The PDK used here is IHP SG13G2 with a modified .lib file: the timing, capacitance and power values were changed, while the .lef, .gds and wire RC files are unchanged. All results below are for the modified .lib, and differ from what the original PDK gives.

===== src/rtl/divider_seq_if.sv =====
// divider_seq_if: start/busy/done handshake, operands and results of the sequential divider.
interface divider_seq_if #(parameter int XWIDTH = 8, parameter int YWIDTH = 4);
  logic              start;
  logic [XWIDTH-1:0] x;
  logic [YWIDTH-1:0] y;
  logic              busy;
  logic              done;
  logic [XWIDTH-1:0] q;
  logic [YWIDTH-1:0] r;
  logic              dbz;
  modport master(output start, x, y, input busy, done, q, r, dbz);
  modport slave(input start, x, y, output busy, done, q, r, dbz);
endinterface


===== src/rtl/divider_seq.sv =====
// divider_seq: restoring divider, one quotient bit per clock, with divide-by-zero flag.
// Define DIVIDER_SIGNED_EN for two's complement operands (truncating quotient, remainder follows dividend).
module divider_seq #(
  parameter int XWIDTH = 8,
  parameter int YWIDTH = 4
) (
  input logic         clk,
  input logic         rst_n,
  divider_seq_if.slave bus
);
  localparam int CW = $clog2(XWIDTH + 1);
  typedef enum logic [1:0] {IDLE, RUN, DONE} state_t;
  state_t            r_state, w_next;
  logic [CW-1:0]     r_cnt;
  logic [XWIDTH-1:0] r_x, r_q, w_xmag, w_qmag, w_qfix;
  logic [YWIDTH-1:0] r_y, r_rem, r_r, w_ymag, w_rem, w_rfix;
  logic              r_dbz, w_ge, w_accept, w_last;
  logic [YWIDTH:0]   w_shift;
  assign w_accept = (r_state == IDLE) && bus.start;
  assign w_last   = (r_state == RUN) && (r_cnt == CW'(1));
  // dividend register doubles as the quotient shift register
  assign w_shift = {r_rem, r_x[XWIDTH-1]};
  assign w_ge    = w_shift >= {1'b0, r_y};
  assign w_rem   = YWIDTH'(w_ge ? w_shift - {1'b0, r_y} : w_shift);
  assign w_qmag  = {r_x[XWIDTH-2:0], w_ge};
`ifdef DIVIDER_SIGNED_EN
  logic r_xneg, r_yneg;
  assign w_xmag = bus.x[XWIDTH-1] ? -bus.x : bus.x;
  assign w_ymag = bus.y[YWIDTH-1] ? -bus.y : bus.y;
  assign w_qfix = (r_xneg ^ r_yneg) ? -w_qmag : w_qmag;
  assign w_rfix = r_xneg ? -w_rem : w_rem;
  always_ff @(posedge clk or negedge rst_n)
    if (!rst_n) begin
      r_xneg <= 1'b0;
      r_yneg <= 1'b0;
    end else if (w_accept) begin
      r_xneg <= bus.x[XWIDTH-1];
      r_yneg <= bus.y[YWIDTH-1];
    end
`else
  assign w_xmag = bus.x;
  assign w_ymag = bus.y;
  assign w_qfix = w_qmag;
  assign w_rfix = w_rem;
`endif
  always_comb begin
    w_next   = (r_state == IDLE) ? (bus.start ? ((bus.y == '0) ? DONE : RUN) : IDLE) :
               (r_state == RUN)  ? (w_last ? DONE : RUN) : IDLE;
    bus.busy = (r_state == RUN);
    bus.done = (r_state == DONE);
  end
  always_ff @(posedge clk or negedge rst_n)
    if (!rst_n) begin
      r_state <= IDLE;
      r_cnt   <= '0;
      r_x     <= '0;
      r_y     <= '0;
      r_rem   <= '0;
      r_q     <= '0;
      r_r     <= '0;
      r_dbz   <= 1'b0;
    end else begin
      r_state <= w_next;
      if (w_accept) begin
        r_x   <= w_xmag;
        r_y   <= w_ymag;
        r_rem <= '0;
        r_cnt <= CW'(XWIDTH);
        if (bus.y == '0) begin
          r_q   <= '1;
          r_r   <= '0;
          r_dbz <= 1'b1;
        end
      end else if (r_state == RUN) begin
        r_x   <= w_qmag;
        r_rem <= w_rem;
        r_cnt <= r_cnt - 1'b1;
        if (w_last) begin
          r_q   <= w_qfix;
          r_r   <= w_rfix;
          r_dbz <= 1'b0;
        end
      end
    end
  assign bus.q   = r_q;
  assign bus.r   = r_r;
  assign bus.dbz = r_dbz;
endmodule


===== src/flat_wrapper.sv =====
// flat-port wrapper written by rule: the top's interface ports become plain ports
module divider_seq_flat 
#(
  parameter int XWIDTH = 8,
  parameter int YWIDTH = 4
)
  (clk, rst_n, bus_start, bus_x, bus_y, bus_busy, bus_done, bus_q, bus_r, bus_dbz);
  divider_seq_if #(.XWIDTH(XWIDTH), .YWIDTH(YWIDTH)) bus_i ();
  input logic clk;
  input logic rst_n;
  input wire logic [$bits(bus_i.start)-1:0] bus_start;
  input wire logic [$bits(bus_i.x)-1:0] bus_x;
  input wire logic [$bits(bus_i.y)-1:0] bus_y;
  output wire logic [$bits(bus_i.busy)-1:0] bus_busy;
  output wire logic [$bits(bus_i.done)-1:0] bus_done;
  output wire logic [$bits(bus_i.q)-1:0] bus_q;
  output wire logic [$bits(bus_i.r)-1:0] bus_r;
  output wire logic [$bits(bus_i.dbz)-1:0] bus_dbz;
  assign bus_i.start = bus_start;
  assign bus_i.x = bus_x;
  assign bus_i.y = bus_y;
  assign bus_busy = bus_i.busy;
  assign bus_done = bus_i.done;
  assign bus_q = bus_i.q;
  assign bus_r = bus_i.r;
  assign bus_dbz = bus_i.dbz;
  divider_seq #(.XWIDTH(XWIDTH), .YWIDTH(YWIDTH)) u_core (.clk(clk), .rst_n(rst_n), .bus(bus_i));
endmodule

===== config.mk =====
export PLATFORM = ihp-sg13g2
export DESIGN_NAME = divider_seq_flat
export DESIGN_NICKNAME = d
export VERILOG_FILES = /design/src/rtl/divider_seq_if.sv /design/src/rtl/divider_seq.sv /design/src/flat_wrapper.sv
export SDC_FILE = /design/constraint.sdc
export NUM_CORES = 1
export LEC_CHECK = 0
export BUFFER_PORTS_ARGS = -buffer_cell sg13g2_buf_2
export CAP_MARGIN = 10
export CORE_UTILIZATION = 50
export CTS_CLUSTER_DIAMETER = 60
export DETAILED_ROUTE_END_ITERATION = 7
export LIB_FILES = /design/modified/sg13g2_stdcell_typ_1p20V_25C.lib
export PLACE_DENSITY = 0.74
export SLEW_MARGIN = 0
export SYNTH_ARGS = -nofsm -noshare
export SYNTH_HDL_FRONTEND = slang
export SYNTH_SLANG_ARGS = --single-unit

===== constraint.sdc =====
create_clock -name clk -period 1 [get_ports clk]
set_input_delay 0.05 -clock clk [delete_from_list [all_inputs] [get_ports clk]]
set_output_delay 0.05 -clock clk [all_outputs]
set_load 0.05 [all_outputs]

===== ihp-sg13g2_excerpts/config.mk =====
# Excerpt of ihp-sg13g2/config.mk
# A value set with ?= is a default, which the design's own settings replace.
export DONT_USE_CELLS += \
sg13g2_lgcp_1 \
sg13g2_sighold \
sg13g2_slgcp_1 \
sg13g2_dfrbp_2
export IO_PLACER_V ?= Metal2
export IO_PLACER_H ?= Metal3
export CORE_MARGIN ?= 17.5
export PLACE_DENSITY ?= 0.65
export MIN_ROUTING_LAYER    ?= Metal2
export MAX_ROUTING_LAYER    ?= Metal5

===== ihp-sg13g2_excerpts/tech.lef =====
# Excerpt of ihp-sg13g2/lef/sg13g2_tech.lef
LAYER Metal2
  TYPE ROUTING ;
  DIRECTION VERTICAL ;
  PITCH 0.48 ;
  WIDTH 0.20 ;
END Metal2
LAYER Metal3
  TYPE ROUTING ;
  DIRECTION HORIZONTAL ;
  PITCH 0.42 ;
  WIDTH 0.20 ;
END Metal3
LAYER Metal4
  TYPE ROUTING ;
  DIRECTION VERTICAL ;
  PITCH 0.48 ;
  WIDTH 0.20 ;
END Metal4
LAYER Metal5
  TYPE ROUTING ;
  DIRECTION HORIZONTAL ;
  PITCH 0.42 ;
  WIDTH 0.20 ;
END Metal5
# Excerpt of ihp-sg13g2/lef/sg13g2_stdcell.lef
SITE CoreSite
  CLASS CORE ;
  SIZE 0.48 BY 3.78 ;
END CoreSite

===== ihp-sg13g2_excerpts/setRC.tcl =====
# Excerpt of ihp-sg13g2/setRC.tcl
# Resistance in kohm and capacitance in pF, per um of wire. Final timing uses extracted values instead.
set_layer_rc -layer Metal2 -resistance 2.53519E-03 -capacitance 1.69121E-04
set_layer_rc -layer Metal3 -resistance 1.54329E-03 -capacitance 1.82832E-04
set_layer_rc -layer Metal4 -resistance 6.31424E-04 -capacitance 1.66454E-04
set_layer_rc -layer Metal5 -resistance 6.84051E-04 -capacitance 8.57431E-05
set_wire_rc -signal -resistance 2.07259E-03 -capacitance 1.73072E-04
set_wire_rc -clock -resistance 2.48603E-03 -capacitance 1.44812E-04

===== ihp-sg13g2_excerpts/modified/cells.lib =====
/* Modified .lib (not the original IHP SG13G2 values) */
/* Excerpt of the modified library that the flow read. It holds, for a selection of cell families,
   the type with the most instances after synthesis of run 1. Some cells of the worst setup path
   after layout of run 1 are included. Some of that path's arcs have their delay table, with only
   the index points near the path's slews and loads. Where several tables fit an arc's edges, the
   slowest sets its delay; tables that set no delay on this path are left out. The other tables are
   samples, cut to their first index points. Other cells, attributes and tables are omitted. */
/* /design/modified/sg13g2_stdcell_typ_1p20V_25C.lib (modified) */
library (sg13g2_stdcell_typ_1p20V_25C) {
  delay_model : table_lookup;
  capacitive_load_unit (1,pf);
  leakage_power_unit : "1pW";
  time_unit : "1ns";
  voltage_unit : "1V";
  nom_voltage : 1.2;
  power_lut_template (POWER_7x7ds1) {
    variable_1 : input_transition_time;
    variable_2 : total_output_net_capacitance;
  }
  lu_table_template (TIMING_DELAY_7x7ds1) {
    variable_1 : input_net_transition;
    variable_2 : total_output_net_capacitance;
  }
  power_lut_template (passive_POWER_7x1ds1) {
    variable_1 : input_transition_time;
  }
  cell (sg13g2_a21oi_1) {
    area : 9.072;
    cell_leakage_power : 83.5682;
    pin (Y) {
      direction : "output";
      function : "!((A1*A2)+B1)";
    }
    pin (A1) {
      direction : "input";
      capacitance : 0.00455102;
    }
    pin (A2) {
      direction : "input";
      capacitance : 0.00460473;
    }
    pin (B1) {
      direction : "input";
      capacitance : 0.00434622;
    }
  }
  cell (sg13g2_a21oi_2) {
    area : 14.5152;
    pin (Y) {
      direction : "output";
      function : "!((A1*A2)+B1)";
      timing () {
        related_pin : "A1";
        timing_sense : negative_unate;
        timing_type : combinational;
        cell_fall (TIMING_DELAY_7x7ds1) {
          index_1 ("0.0966, 0.174, 0.3294");
          index_2 ("0.001, 0.0468");
          values ( \
            "0.0554398, 0.152824", \
            "0.0701788, 0.184865", \
            "0.0904348, 0.235654" \
          );
        }
      }
    }
    pin (A1) {
      direction : "input";
      capacitance : 0.00877769;
    }
    pin (A2) {
      direction : "input";
      capacitance : 0.00918122;
    }
    pin (B1) {
      direction : "input";
      capacitance : 0.00851657;
    }
  }
  cell (sg13g2_a22oi_1) {
    area : 10.8486;
    pin (Y) {
      direction : "output";
      function : "!((A1*A2)+(B1*B2))";
      timing () {
        related_pin : "B1";
        timing_sense : negative_unate;
        timing_type : combinational;
        when : "(A1 * !A2)";
        cell_rise (TIMING_DELAY_7x7ds1) {
          index_1 ("0.0186, 0.0966, 0.174");
          index_2 ("0.001, 0.0234, 0.039");
          values ( \
            "0.0496006, 0.164678, 0.243153", \
            "0.0762064, 0.195947, 0.274665", \
            "0.0943541, 0.225882, 0.305234" \
          );
        }
      }
    }
    pin (A1) {
      direction : "input";
      capacitance : 0.00468645;
    }
    pin (A2) {
      direction : "input";
      capacitance : 0.00467449;
    }
    pin (B1) {
      direction : "input";
      capacitance : 0.00458718;
    }
    pin (B2) {
      direction : "input";
      capacitance : 0.00455324;
    }
  }
  cell (sg13g2_and2_1) {
    area : 9.072;
    cell_leakage_power : 111.464;
    pin (X) {
      direction : "output";
      function : "(A*B)";
      timing () {
        related_pin : "A";
        timing_sense : positive_unate;
        timing_type : combinational;
        cell_rise (TIMING_DELAY_7x7ds1) {
          index_1 ("0.0186, 0.0966, 0.174");
          index_2 ("0.001, 0.0234");
          values ( \
            "0.0391155, 0.0796984", \
            "0.0581074, 0.0992645", \
            "0.0705705, 0.112215" \
          );
        }
      }
    }
    pin (A) {
      direction : "input";
      capacitance : 0.00363586;
    }
    pin (B) {
      direction : "input";
      capacitance : 0.00362665;
    }
  }
  cell (sg13g2_buf_1) {
    area : 7.2576;
    cell_leakage_power : 111.42;
    pin (X) {
      direction : "output";
      function : "A";
      timing () {
        related_pin : "A";
        timing_sense : positive_unate;
        timing_type : combinational;
        cell_rise (TIMING_DELAY_7x7ds1) {
          index_1 ("0.0966, 0.174");
          index_2 ("0.001, 0.0234, 0.039");
          values ( \
            "0.0672092, 0.120875, 0.156229", \
            "0.0840683, 0.138331, 0.173618" \
          );
        }
      }
    }
    pin (A) {
      direction : "input";
      capacitance : 0.00248973;
    }
  }
  cell (sg13g2_buf_2) {
    area : 9.072;
    pin (X) {
      direction : "output";
      function : "A";
      timing () {
        related_pin : "A";
        timing_sense : positive_unate;
        timing_type : combinational;
        cell_fall (TIMING_DELAY_7x7ds1) {
          index_1 ("0.0186, 0.0966");
          index_2 ("0.001, 0.0468");
          values ( \
            "0.0494486, 0.0992801", \
            "0.0788362, 0.129721" \
          );
        }
      }
    }
    pin (A) {
      direction : "input";
      capacitance : 0.00288119;
    }
  }
  cell (sg13g2_buf_4) {
    area : 14.5152;
    pin (X) {
      direction : "output";
      function : "A";
      timing () {
        related_pin : "A";
        timing_sense : positive_unate;
        timing_type : combinational;
        cell_fall (TIMING_DELAY_7x7ds1) {
          index_1 ("0.0186, 0.0966, 0.174, 0.3294");
          index_2 ("0.001, 0.0936, 0.156");
          values ( \
            "0.0505801, 0.102583, 0.131268", \
            "0.0808745, 0.133695, 0.162506", \
            "0.100865, 0.155375, 0.184161", \
            "0.129312, 0.187745, 0.21663" \
          );
        }
      }
    }
    pin (A) {
      direction : "input";
      capacitance : 0.00407237;
    }
  }
  cell (sg13g2_dfrbpq_1) {
    area : 48.9888;
    cell_leakage_power : 704.512;
    pin (Q) {
      direction : "output";
      function : "IQ";
      timing () {
        related_pin : "CLK";
        timing_sense : non_unate;
        timing_type : rising_edge;
        cell_rise (TIMING_DELAY_7x7ds1) {
          index_1 ("0.0186, 0.0966");
          index_2 ("0.001, 0.0234");
          values ( \
            "0.0859716, 0.121856", \
            "0.106636, 0.142836" \
          );
        }
      }
    }
    pin (CLK) {
      direction : "input";
      capacitance : 0.00393295;
      internal_power () {
        rise_power (passive_POWER_7x1ds1) {
          index_1 ("0.0186, 0.0966, 0.174");
          values ( \
            "0.0079537, 0.00767556, 0.00769457" \
          );
        }
      }
    }
    pin (D) {
      direction : "input";
      capacitance : 0.00201586;
    }
    pin (RESET_B) {
      direction : "input";
      capacitance : 0.00722306;
    }
    ff (IQ,IQN) {
      clear : "RESET_B'";
      clocked_on : "CLK";
      next_state : "D";
    }
  }
  cell (sg13g2_dlygate4sd3_1) {
    area : 16.3296;
    pin (X) {
      direction : "output";
      function : "A";
      timing () {
        related_pin : "A";
        timing_sense : positive_unate;
        timing_type : combinational;
        cell_fall (TIMING_DELAY_7x7ds1) {
          index_1 ("0.0186, 0.0966");
          index_2 ("0.001, 0.0234, 0.039");
          values ( \
            "0.290733, 0.354012, 0.385986", \
            "0.325681, 0.38894, 0.420495" \
          );
        }
      }
    }
    pin (A) {
      direction : "input";
      capacitance : 0.00165193;
    }
  }
  cell (sg13g2_inv_1) {
    area : 5.4432;
    cell_leakage_power : 66.7834;
    pin (Y) {
      direction : "output";
      function : "!(A)";
      timing () {
        related_pin : "A";
        timing_sense : negative_unate;
        timing_type : combinational;
        cell_rise (TIMING_DELAY_7x7ds1) {
          index_1 ("0.0186, 0.0966");
          index_2 ("0.001, 0.0234, 0.039");
          values ( \
            "0.0185082, 0.0764072, 0.115323", \
            "0.0358501, 0.114641, 0.155108" \
          );
        }
      }
    }
    pin (A) {
      direction : "input";
      capacitance : 0.0042725;
    }
  }
  cell (sg13g2_mux2_1) {
    area : 18.144;
    cell_leakage_power : 179.827;
    pin (X) {
      direction : "output";
      function : "(!S*A0)+(S*A1)";
      timing () {
        related_pin : "A0";
        timing_sense : positive_unate;
        timing_type : combinational;
        cell_rise (TIMING_DELAY_7x7ds1) {
          index_1 ("0.0186, 0.0966");
          index_2 ("0.001, 0.0234, 0.039");
          values ( \
            "0.0505456, 0.0957274, 0.124127", \
            "0.0732667, 0.118661, 0.147123" \
          );
        }
      }
    }
    pin (A0) {
      direction : "input";
      capacitance : 0.00316983;
    }
    pin (A1) {
      direction : "input";
      capacitance : 0.00328846;
    }
    pin (S) {
      direction : "input";
      capacitance : 0.00575735;
    }
  }
  cell (sg13g2_nand2_1) {
    area : 7.2576;
    cell_leakage_power : 70.6837;
    pin (Y) {
      direction : "output";
      function : "!(A*B)";
      timing () {
        related_pin : "A";
        timing_sense : negative_unate;
        timing_type : combinational;
        cell_rise (TIMING_DELAY_7x7ds1) {
          index_1 ("0.0186, 0.0966, 0.174");
          index_2 ("0.001, 0.0234");
          values ( \
            "0.0170385, 0.0651452", \
            "0.0327792, 0.0971347", \
            "0.0406345, 0.122481" \
          );
        }
      }
      internal_power () {
        related_pin : "B";
        rise_power (POWER_7x7ds1) {
          index_1 ("0.0186, 0.0966, 0.174");
          index_2 ("0.001, 0.0234, 0.039");
          values ( \
            "0.00212915, 0.00229019, 0.00226325", \
            "0.00196264, 0.0021416, 0.00214727", \
            "0.00208962, 0.00207429, 0.00211479" \
          );
        }
      }
    }
    pin (A) {
      direction : "input";
      capacitance : 0.0041846;
    }
    pin (B) {
      direction : "input";
      capacitance : 0.00431827;
    }
  }
  cell (sg13g2_nor2_1) {
    area : 7.2576;
    cell_leakage_power : 62.1926;
    pin (Y) {
      direction : "output";
      function : "!(A+B)";
    }
    pin (A) {
      direction : "input";
      capacitance : 0.00370963;
    }
    pin (B) {
      direction : "input";
      capacitance : 0.00356125;
    }
  }
  cell (sg13g2_nor4_1) {
    area : 10.8864;
    pin (Y) {
      direction : "output";
      function : "!(A+B+C+D)";
      timing () {
        related_pin : "B";
        timing_sense : negative_unate;
        timing_type : combinational;
        cell_rise (TIMING_DELAY_7x7ds1) {
          index_1 ("0.0186, 0.0966");
          index_2 ("0.001, 0.0234");
          values ( \
            "0.0909979, 0.309809", \
            "0.111549, 0.331368" \
          );
        }
      }
    }
    pin (A) {
      direction : "input";
      capacitance : 0.00364383;
    }
    pin (B) {
      direction : "input";
      capacitance : 0.00366366;
    }
    pin (C) {
      direction : "input";
      capacitance : 0.00362624;
    }
    pin (D) {
      direction : "input";
      capacitance : 0.00345576;
    }
  }
  cell (sg13g2_o21ai_1) {
    area : 9.072;
    cell_leakage_power : 107.644;
    pin (Y) {
      direction : "output";
      function : "!((A1+A2)*B1)";
      timing () {
        related_pin : "A1";
        timing_sense : negative_unate;
        timing_type : combinational;
        cell_rise (TIMING_DELAY_7x7ds1) {
          index_1 ("0.0186, 0.0966, 0.174");
          index_2 ("0.001, 0.0234");
          values ( \
            "0.0501311, 0.16772", \
            "0.0715112, 0.192024", \
            "0.085413, 0.212824" \
          );
        }
      }
      internal_power () {
        related_pin : "B1";
        rise_power (POWER_7x7ds1) {
          index_1 ("0.0186, 0.0966");
          index_2 ("0.001, 0.0234");
          values ( \
            "0.00167436, 0.0021821", \
            "0.00152273, 0.00194875" \
          );
        }
      }
    }
    pin (A1) {
      direction : "input";
      capacitance : 0.0047876;
    }
    pin (A2) {
      direction : "input";
      capacitance : 0.00474365;
    }
    pin (B1) {
      direction : "input";
      capacitance : 0.00455767;
    }
  }
  cell (sg13g2_or3_1) {
    area : 12.7008;
    cell_leakage_power : 104.854;
    pin (X) {
      direction : "output";
      function : "(A+B+C)";
      timing () {
        related_pin : "A";
        timing_sense : positive_unate;
        timing_type : combinational;
        cell_rise (TIMING_DELAY_7x7ds1) {
          index_1 ("0.0186, 0.0966, 0.174");
          index_2 ("0.001, 0.0234, 0.039");
          values ( \
            "0.0484173, 0.0991478, 0.13193", \
            "0.0790815, 0.130108, 0.16286", \
            "0.0999292, 0.151774, 0.184499" \
          );
        }
      }
    }
    pin (A) {
      direction : "input";
      capacitance : 0.00274988;
    }
    pin (B) {
      direction : "input";
      capacitance : 0.00267929;
    }
    pin (C) {
      direction : "input";
      capacitance : 0.00254726;
    }
  }
  cell (sg13g2_xnor2_1) {
    area : 14.5152;
    cell_leakage_power : 216.191;
    pin (Y) {
      direction : "output";
      function : "!(A^B)";
      timing () {
        related_pin : "A";
        timing_sense : non_unate;
        timing_type : combinational;
        cell_rise (TIMING_DELAY_7x7ds1) {
          index_1 ("0.0186, 0.0966, 0.174");
          index_2 ("0.001, 0.0234, 0.039");
          values ( \
            "0.0331816, 0.113713, 0.168572", \
            "0.0499821, 0.133336, 0.188416", \
            "0.0604188, 0.150284, 0.20584" \
          );
        }
      }
    }
    pin (A) {
      direction : "input";
      capacitance : 0.00860134;
    }
    pin (B) {
      direction : "input";
      capacitance : 0.00778511;
    }
  }
}

Results with the modified .lib:
Yosys cells after proc, flatten, opt, wreduce, memory -nomap -nowiden --
Index checks and enable logic that the tools add are counted. Widths: inputs -> output; s select.
Word-level totals: register bits after elaboration 35, input port bits 15, word-level logic and storage cells 46, output and inout bits 15
Cells by class: order comparisons 1, eq/ne operators 4, add/subtract/negate cells 2, multiplexer cells 24, reduce and logical (&&, ||, !) cells 7
Operators with widths (number):
- $mux 8 | 6
- $mux 4 | 9
- $mux 2 | 5
- $ge 5x4->1 | 1
- $eq 4x1->1 const B | 1
- $logic_not 4->1 | 1
- $mux 1 | 4
- $reduce_bool 2->1 | 2
- $sub 4x1->4 const B | 1
- $sub 4x4->4 | 1
- $reduce_and 3->1 | 1
- $eq 2x1->1 const B | 1
- $eq 2x2->1 const B | 1
- $logic_and 1x1->1 | 2
- $logic_not 2->1 | 1
- $ne 2x2->1 const B | 1

Longest topological paths before layout --
Gate-level depths: netlist of run 1.
depth in word-level cells 5, gate-level depth with buffers 7, depth with buffers taken out 7

Worst setup path before layout of run 1 --
OpenSTA, ideal clock, no wires.
path type register to register, start point register u_core.r_x[7], end point register u_core.r_r[3] (netlist: u_core.bus.r[3]), cell stages (with the launch flop) 7, slack 0.247 ns, data arrival time 0.685 ns, required time 0.932 ns, setup time 0.068 ns, cell sequence dfrbpq_1 > nand2b_1 > a21o_1 > a21oi_1 > xnor2_1 > mux2_1 > o21ai_1
Between the ends: cells in the longest elaborated chain, start to end 5, elaborated cells on any way between the ends 6, classes of those cells add/sub: 1; order compare: 1; mux: 4
Ends and longest elaborated chain:
- from (decl) | RTL line divider_seq.sv:15 | logic [XWIDTH-1:0] r_x, r_q, w_xmag, w_qmag, w_qfix;
- from (signal assigned) | RTL line divider_seq.sv:65 | r_x <= w_xmag;
- from (signal assigned) | RTL line divider_seq.sv:75 | r_x <= w_qmag;
- $sub 4x4->4 or $ge 5x4->1 (tied branches) | RTL line divider_seq.sv:24, divider_seq.sv:23
- $mux 4 * | RTL line divider_seq.sv:24 | assign w_rem = YWIDTH'(w_ge ? w_shift - {1'b0, r_y} : w_shift);
- $mux 4 * | RTL line divider_seq.sv:78 | if (w_last) begin
- $mux 4 * | RTL line divider_seq.sv:74 | end else if (r_state == RUN) begin
- $mux 4 * | RTL line divider_seq.sv:64 | if (w_accept) begin
- to (signal assigned) | RTL line divider_seq.sv:80 | r_r <= w_rfix;
- to (decl) | RTL line divider_seq.sv:16 | logic [YWIDTH-1:0] r_y, r_rem, r_r, w_ymag, w_rem, w_rfix;
Mark *: on every way between the ends. The rest lies on a longest branch, timed or not. The select of a mux whose other input is x is not followed. A chain may end at the register's enable or synchronous reset.

Worst setup path after layout of run 1 --
start point input bus_y[1], end point register u_core.r_q[6] (netlist: u_core.bus.q[6])
Between the ends: cells in the longest elaborated chain, start to end 3
Ends and longest elaborated chain:
- from (decl) | RTL line flat_wrapper.sv:13 | input wire logic [$bits(bus_i.y)-1:0] bus_y;
- $logic_not 4->1 | RTL line divider_seq.sv:69 | if (bus.y == '0) begin
- $ne 2x2->1 (no source line)
- $reduce_and 3->1 (no source line)
- to (signal assigned) | RTL line divider_seq.sv:79 | r_q <= w_qfix;
- to (decl) | RTL line divider_seq.sv:15
Every way passes these cells.

Cells and area after synthesis of run 1, for the excerpt's cell types --
Instances and area:
- dfrbpq_1 | number 35, area of all instances 1714.6 sq um
- inv_1 | number 26, area of all instances 141.5 sq um
- nand2_1 | number 21, area of all instances 152.4 sq um
- o21ai_1 | number 20, area of all instances 181.4 sq um
- a21oi_1 | number 15, area of all instances 136.1 sq um
- a22oi_1 | number 8, area of all instances 86.8 sq um
- nor2_1 | number 8, area of all instances 58.1 sq um
- xnor2_1 | number 7, area of all instances 101.6 sq um
- buf_1 | number 5, area of all instances 36.3 sq um
- mux2_1 | number 2, area of all instances 36.3 sq um
- or3_1 | number 2, area of all instances 25.4 sq um
- a21oi_2 | number 1, area of all instances 14.5 sq um
- buf_4 | number 1, area of all instances 14.5 sq um
- nor4_1 | number 1, area of all instances 10.9 sq um
- and2_1 | number 1, area of all instances 9.1 sq um
- buf_2 | number 1, area of all instances 9.1 sq um
- other types (12) | number 26, area of all instances 274.0 sq um
- total | number 180, area of all instances 3002.5 sq um

Worst setup path after layout of run 1, arc by arc --
Loads are pin plus wire capacitance. Wire resistance can move a delay away from a plain table lookup.
Launch: path type input to register, input arrival 0.0500 ns
Arcs:
- dlygate4sd3_1 | arc A to X, transitions fall to fall, wire delay to the input 0.0001 ns, input slew 0.0001 ns, load 0.0064 pF, arc delay 0.2976 ns, output arrival 0.3477 ns
- buf_2 | arc A to X, transitions fall to fall, wire delay to the input 0.0001 ns, input slew 0.0373 ns, load 0.0100 pF, arc delay 0.0663 ns, output arrival 0.4141 ns
- nor4_1 | arc B to Y, transitions fall to rise, wire delay to the input 0.0001 ns, input slew 0.0230 ns, load 0.0046 pF, arc delay 0.1274 ns, output arrival 0.5416 ns
- buf_1 | arc A to X, transitions rise to rise, wire delay to the input 0.0000 ns, input slew 0.1114 ns, load 0.0279 pF, arc delay 0.1342 ns, output arrival 0.6758 ns
- a21oi_2 | arc A1 to Y, transitions rise to fall, wire delay to the input 0.0005 ns, input slew 0.0972 ns, load 0.0383 pF, arc delay 0.1345 ns, output arrival 0.8107 ns
- buf_4 | arc A to X, transitions fall to fall, wire delay to the input 0.0007 ns, input slew 0.1161 ns, load 0.0497 pF, arc delay 0.1132 ns, output arrival 0.9246 ns
- a22oi_1 | arc B1 to Y, transitions fall to rise, wire delay to the input 0.0015 ns, input slew 0.0435 ns, load 0.0055 pF, arc delay 0.0813 ns, output arrival 1.0074 ns
At the end point: data arrival time 1.0074 ns, required time 1.1073 ns, slack 0.0999 ns

Results with the modified .lib:
==> impl_metrics.tcl, run 1 <==
set metrics [dict create \
    power_mw 5.57 \
    final_cells 240 \
    dp.final_hpwl_mm 4.04 \
    cts_tree "built" \
    routed_wl_mm 5.29 \
    die_h_um 112 \
    cts-buffers-inserted 9 \
    worst_pin_slew_ns 0.237 \
    place_congestion 0.454 \
    drv_fanout 0 \
    wl_metal3_mm 2.28 \
    leakage_nw 125 \
    remaining_drc_errors 0 \
    drive_gt1_share_pct 22.1 \
    antennaDiodeCount 0 \
    synth_nets 195 \
    cellPowerDensity_nw_per_um2 1520 \
    synth_top_area_cell "dfrbpq_1" \
    core.rowCount 20 \
    finClkSkew_ns 0.00293 \
    core_area_um2 5810 \
    netlist_area_um2 3000 \
    cp_max_fo 8 \
    period_minus_slack_ns 0.900 \
    place_area_um2 3330 \
    relSlewSlack_pct 90.5 \
    rsz0062_at_grt "no" \
    clock_sinks 35 \
    io_buffers 29 \
    worstSetupStartpoint "bus_y[1]" \
    worst-r2r-cell-count 6 \
    drv_cap 0 \
    fin_crit_sh_pct 90.0 \
    n_tap_cell 0 \
    synth_cells 180 \
    dp_slack_ns 0.157 \
    grt_pass1_wl_mm 8.66 \
    clkTransAtPathRegs_ns 0.04 \
    vias_per_cell 5.80 \
    status "finished, final reports clean" \
    start_util_pct 51.7 \
    worstPathRequired_ns 1.11 \
    first_pass_iters 4 \
    rrSetupSlack_ns 0.15 \
    rr_startpoint "u_core.r_x[7]" \
    synth-main-ff-cell "dfrbpq_1" \
    die_area_um2 12700 \
    clockRootBuffer "buf_4" \
    crit_path_end_kind "flip-flop" \
    ys_seq_area_share_pct 57.1 \
    peakVddDrop_mv 8.58 \
    clock_latency_ns 0.18 \
    cts.path.max_buffers 2 \
    final.setup.tns_ns 0 \
    antenna_left 0 \
    wl_per_cell_um 22.1 \
    clock.fmax_ghz 1.11 \
    finalHoldViolCount 0 \
    cts_resized 0 \
    overflow 0 \
    ys_types 28 \
    antenna_found_initial 0 \
    synthTopCellsByArea "dfrbpq_1 (57%), o21ai_1 (6.0%), nand2_1 (5.1%)" \
    path_class "input port to flip-flop" \
    syn_area_per_cell_um2 16.7 \
    setup_ws_ns 0.0999 \
    ys_ff_latch 35 \
    synth.most_common_cell "dfrbpq_1" \
    wl_metal4_um 149 \
    areaGrowthSynthToFinish_pct 22.2 \
    synth_common_cells "dfrbpq_1 (35), inv_1 (26), nand2_1 (21)" \
    htreeDepth 3 \
    synth_warnings 1 \
    cp.arrival_ns 1.01 \
    grt_start_max_net_pins 9 \
    design_area_um2 3670 \
    hold_end "u_core.r_y[3]" \
    ios 30 \
    grt_pass1_vias 1421 \
    dp.cells 218 \
    netlist.area_leader.share_pct 57.1 \
    nets 252 \
    slew_viol_final 0 \
    finalSetupViolCount 0 \
    drt_iter0_markers 103 \
    startpoint_type "input port" \
    hp-start "bus_y[3]" \
    hold_depth 3 \
    timing.rr.end "u_core.r_rem[0]" \
    vias 1393 \
    grt_use_total_pct 6.34 \
    die_w_um 112 \
    wl_metal2_mm 2.86 \
    holdCritPathClass "input port to flip-flop" \
]
-- how the worst max path moves through the flow --
stage	to	slack [ns]	depth (start not counted)
floorplan	u_core.bus.r[3]	0.25	6
global route	u_core.bus.q[6]	0.03	7
finish	u_core.bus.q[6]	0.1	7
global placement	u_core.bus.r[3]	0.21	6
detailed placement	u_core.r_rem[1]	0.16	6
CTS	bus_busy	0.11	4
-- metal layers --
layer   GRT usage (%)  share of wire, %  vias up
Metal1              -                 -      742
Metal2           16.2                54      617
Metal3           9.91                43       34
Metal4              0               2.8        0
Metal5              0                 0        -
-- cells in the final DEF, fill, tap and decap left out, types with 3 or more instances in the layout --
master,netlist,final
a21oi_1,15,15
a221oi_1,3,3
a22oi_1,8,8
buf_1,5,12
buf_2,1,32
buf_4,1,15
dfrbpq_1,35,35
dlygate4sd3_1,0,8
inv_1,26,26
nand2_1,21,21
nand2b_1,5,5
nor2_1,8,8
nor2b_1,3,3
nor3_1,5,5
o21ai_1,20,20
xnor2_1,7,7
-- state kept, by name, summed over array words and instances (netlist names) --
signal	cells
u_core.r_state	2
u_core.r_y	4
u_core.bus.r	4
u_core.r_cnt	4
u_core.bus.q	8
u_core.bus.dbz	1
u_core.r_x	8
u_core.r_rem	4
-- timing repair --
item	CTS	global route
setup buffers	0	0
hold buffers	8	0
endpoints found under the hold margin	8	0
-- kinds of logic after synthesis --
family / share of synthesized area, %
and+or+nand+nor: 15.5
AOI/OAI and AO/OA: 15.8
DFF: 57.1
buffers and inverters: 6.95
xor gates and xnor gates: 3.38
muxes: 1.21
-- stage by stage --
| stage | hold WS [ns] | util (%) |
|---|---|---|
| 2_1_floorplan | 0.103 | - |
| 3_3_place_gp | 0.168 | 57.4 |
| 3_5_place_dp | 0.172 | 57.4 |
| 4_1_cts | 0.00340 | 63.2 |
| 5_1_grt | 0.00715 | 63.2 |
| 6_report | 0.00682 | 63.2 |
-- layout make-up --
type	count	area, um^2
fill	292	2140
timing repair buffer	53	523
sequential	35	1710
inverter	27	149
multi-input combinational	111	1080
clock buffer	14	203
-- worst max-delay path, cell delays in order --
cell,delay [ns]
dlygate4sd3_1,0.30
buf_2,0.07
nor4_1,0.13
buf_1,0.13
a21oi_2,0.13
buf_4,0.11
a22oi_1,0.08
-- power breakdown --
group / internal (mW) / switching, mW
registers: 2.00 / 0.331
clock network: 0.480 / 0.408
logic: 0.753 / 1.59
total: 3.23 / 2.33
Note: power is estimated with default switching activity, not from simulation.
==> run 2: changes to the inputs <==
GPL_TIMING_DRIVEN = 0   (was not set)
Results with the modified .lib:
==> impl_metrics.tcl, run 2 (synthesized netlist as in run 1, its figures left out) <==
set metrics [dict create \
    slowest_stage "dfrbpq_1" \
    slew_viol_final 0 \
    timing.rr.end "u_core.bus.q[6]" \
    finClkSkew_ns 0.00588 \
    antennaDiodeCount 0 \
    clock_latency_ns 0.18 \
    core_area_um2 5810 \
    clock.fmax_ghz 1.07 \
    dp.final_hpwl_mm 4.29 \
    grt_start_max_net_pins 9 \
    grt_use_total_pct 6.57 \
    remaining_drc_errors 0 \
    antenna_left 0 \
    start_util_pct 51.7 \
    drv_fanout 0 \
    worstPathRequired_ns 1.10 \
    cts-buffers-inserted 9 \
    layout_common_cells "dfrbpq_1 (35), buf_2 (33), inv_1 (26)" \
    fin_crit_sh_pct 93.3 \
    crit_path_end_kind "flip-flop" \
    use_metal2_pct 16.2 \
    use_metal4_pct 0 \
    vias_per_cell 5.75 \
    ios 30 \
    worst_pin_slew_ns 0.438 \
    io_buffers 29 \
    peakVddDrop_mv 19.0 \
    nets 258 \
    period_minus_slack_ns 0.933 \
    clockRootBuffer "buf_4" \
    vias 1414 \
    cp.arrival_ns 1.03 \
    drt_iter0_markers 41 \
    place_congestion 0.454 \
    worst-r2r-cell-count 8 \
    startpoint_type "flip-flop" \
    cellPowerDensity_nw_per_um2 1510 \
    critical_path_cell_count 8 \
    path_cells "nor2_2 -> nand3b_1 -> nor2_2 -> buf_4 -> a21oi_2 -> buf_4 -> buf_2 -> a22oi_1" \
    die_area_um2 12700 \
    n_tap_cell 0 \
    grt_pass1_wl_mm 8.91 \
    path_class "flip-flop to flip-flop" \
    routed_wl_mm 5.61 \
    rrSetupSlack_ns 0.07 \
    cp_top_family "buffers and inverters" \
    finalSetupViolCount 0 \
    grtUsagemetal3_pct 10.7 \
    relSlewSlack_pct 82.5 \
    first_pass_iters 4 \
    status "finished, final reports clean" \
    wl_per_cell_um 22.8 \
    grt_pass1_vias 1468 \
    holdCritPathClass "input port to flip-flop" \
    clock_sinks 35 \
    critPathBufInv 3 \
    drv_cap 0 \
    die_h_um 112 \
    cts_tree "built" \
    leakage_nw 122 \
    core.rowCount 20 \
    rsz0062_at_grt "no" \
    power_mw 5.63 \
    crit_path_end "u_core.bus.q[6]" \
    cp_max_fo 8 \
    clkTransAtPathRegs_ns 0.04 \
    grt_busiest_layer "Metal2" \
    utilization_pct 64.3 \
    areaGrowthSynthToFinish_pct 24.2 \
    drive_gt1_share_pct 22.4 \
    max_stage_delay_ns 0.12 \
    overflow 0 \
    finalHoldViolCount 0 \
    rr_startpoint "u_core.r_cnt[1]" \
    htreeDepth 3 \
    final_common_cell "dfrbpq_1" \
    worstSetupStartpoint "u_core.r_cnt[1]" \
    die_w_um 112 \
    antenna_found_initial 0 \
    cts.path.max_buffers 2 \
]
==> run 2: cell count changes in the layout (fill, tap and decap cells not counted), sizes merged <==
cell and delta:
dlygate4sd3 +1, buf +5
==> run 2: worst min-delay path by stage <==
| stage | start | end | slack [ns] | depth (start not counted) |
|---|---|---|---|---|
| 3_3_place_gp | u_core.bus.r[3] | u_core.bus.r[3] | 0.17 | 2 |
| 5_1_grt | bus_x[1] | u_core.r_x[1] | 0.01 | 3 |
| 2_1_floorplan | rst_n | u_core.bus.dbz | 0.10 | 0 |
| 6_report | bus_x[1] | u_core.r_x[1] | 0.02 | 3 |
| 4_1_cts | bus_x[1] | u_core.r_x[1] | 0.009 | 3 |
| 3_5_place_dp | u_core.bus.r[1] | u_core.bus.r[1] | 0.17 | 2 |
==> run 2: worst reg2reg max path, stage delays in order, from the launching register on <==
cell and delay (ns):
dfrbpq_1 0.12, nor2_2 0.06, nand3b_1 0.09, nor2_2 0.09, buf_4 0.12, a21oi_2 0.06, buf_4 0.11, buf_2 0.11
a22oi_1 0.10
==> run 2: final cells by class <==
| class | instances | area, um^2 |
|---|---|---|
| Timing Repair Buffer | 52 | 524 |
| Multi-Input combinational cell | 111 | 1080 |
| Clock buffer | 14 | 203 |
| Inverter | 27 | 149 |
| Fill cell | 295 | 2080 |
| Buffer | 7 | 59.9 |
| Sequential cell | 35 | 1710 |
==> run 2: timing repair <==
item                                   in CTS  in global routing
pin swaps                                   0                  0
setup endpoints to repair                   9                  8
setup buffers                               0                  2
hold buffers                                9                  0
endpoints found under the hold margin       9                  0
gates resized for setup                     3                  2
==> run 2: routing by layer <==
layer | routed length (um) | up-vias | share of wire (%)
Metal5 | 0 | - | 0
Metal4 | 106 | 0 | 1.9
Metal3 | 2470 | 25 | 44
Metal2 | 3040 | 633 | 54
Metal1 | - | 756 | -
==> run 2: through the flow <==
stage,area [um^2],hold slack (ns),instances,setup slack [ns],setup TNS [ns]
after floorplan,3000,0.103,180,0.247,0
after CTS,3710,0.00892,244,0.00947,0
after global routing,3730,0.0133,246,0.00548,0
after detailed placement,3350,0.169,221,-0.119,-0.691
after global placement,3270,0.167,209,0.0782,0
final,3730,0.0193,246,0.0667,0
==> run 2: report_power, final <==
part           internal [mW]  switching, mW
Sequential              2.00          0.328
Combinational          0.788           1.63
Clock                  0.480          0.404
Total                   3.27           2.36
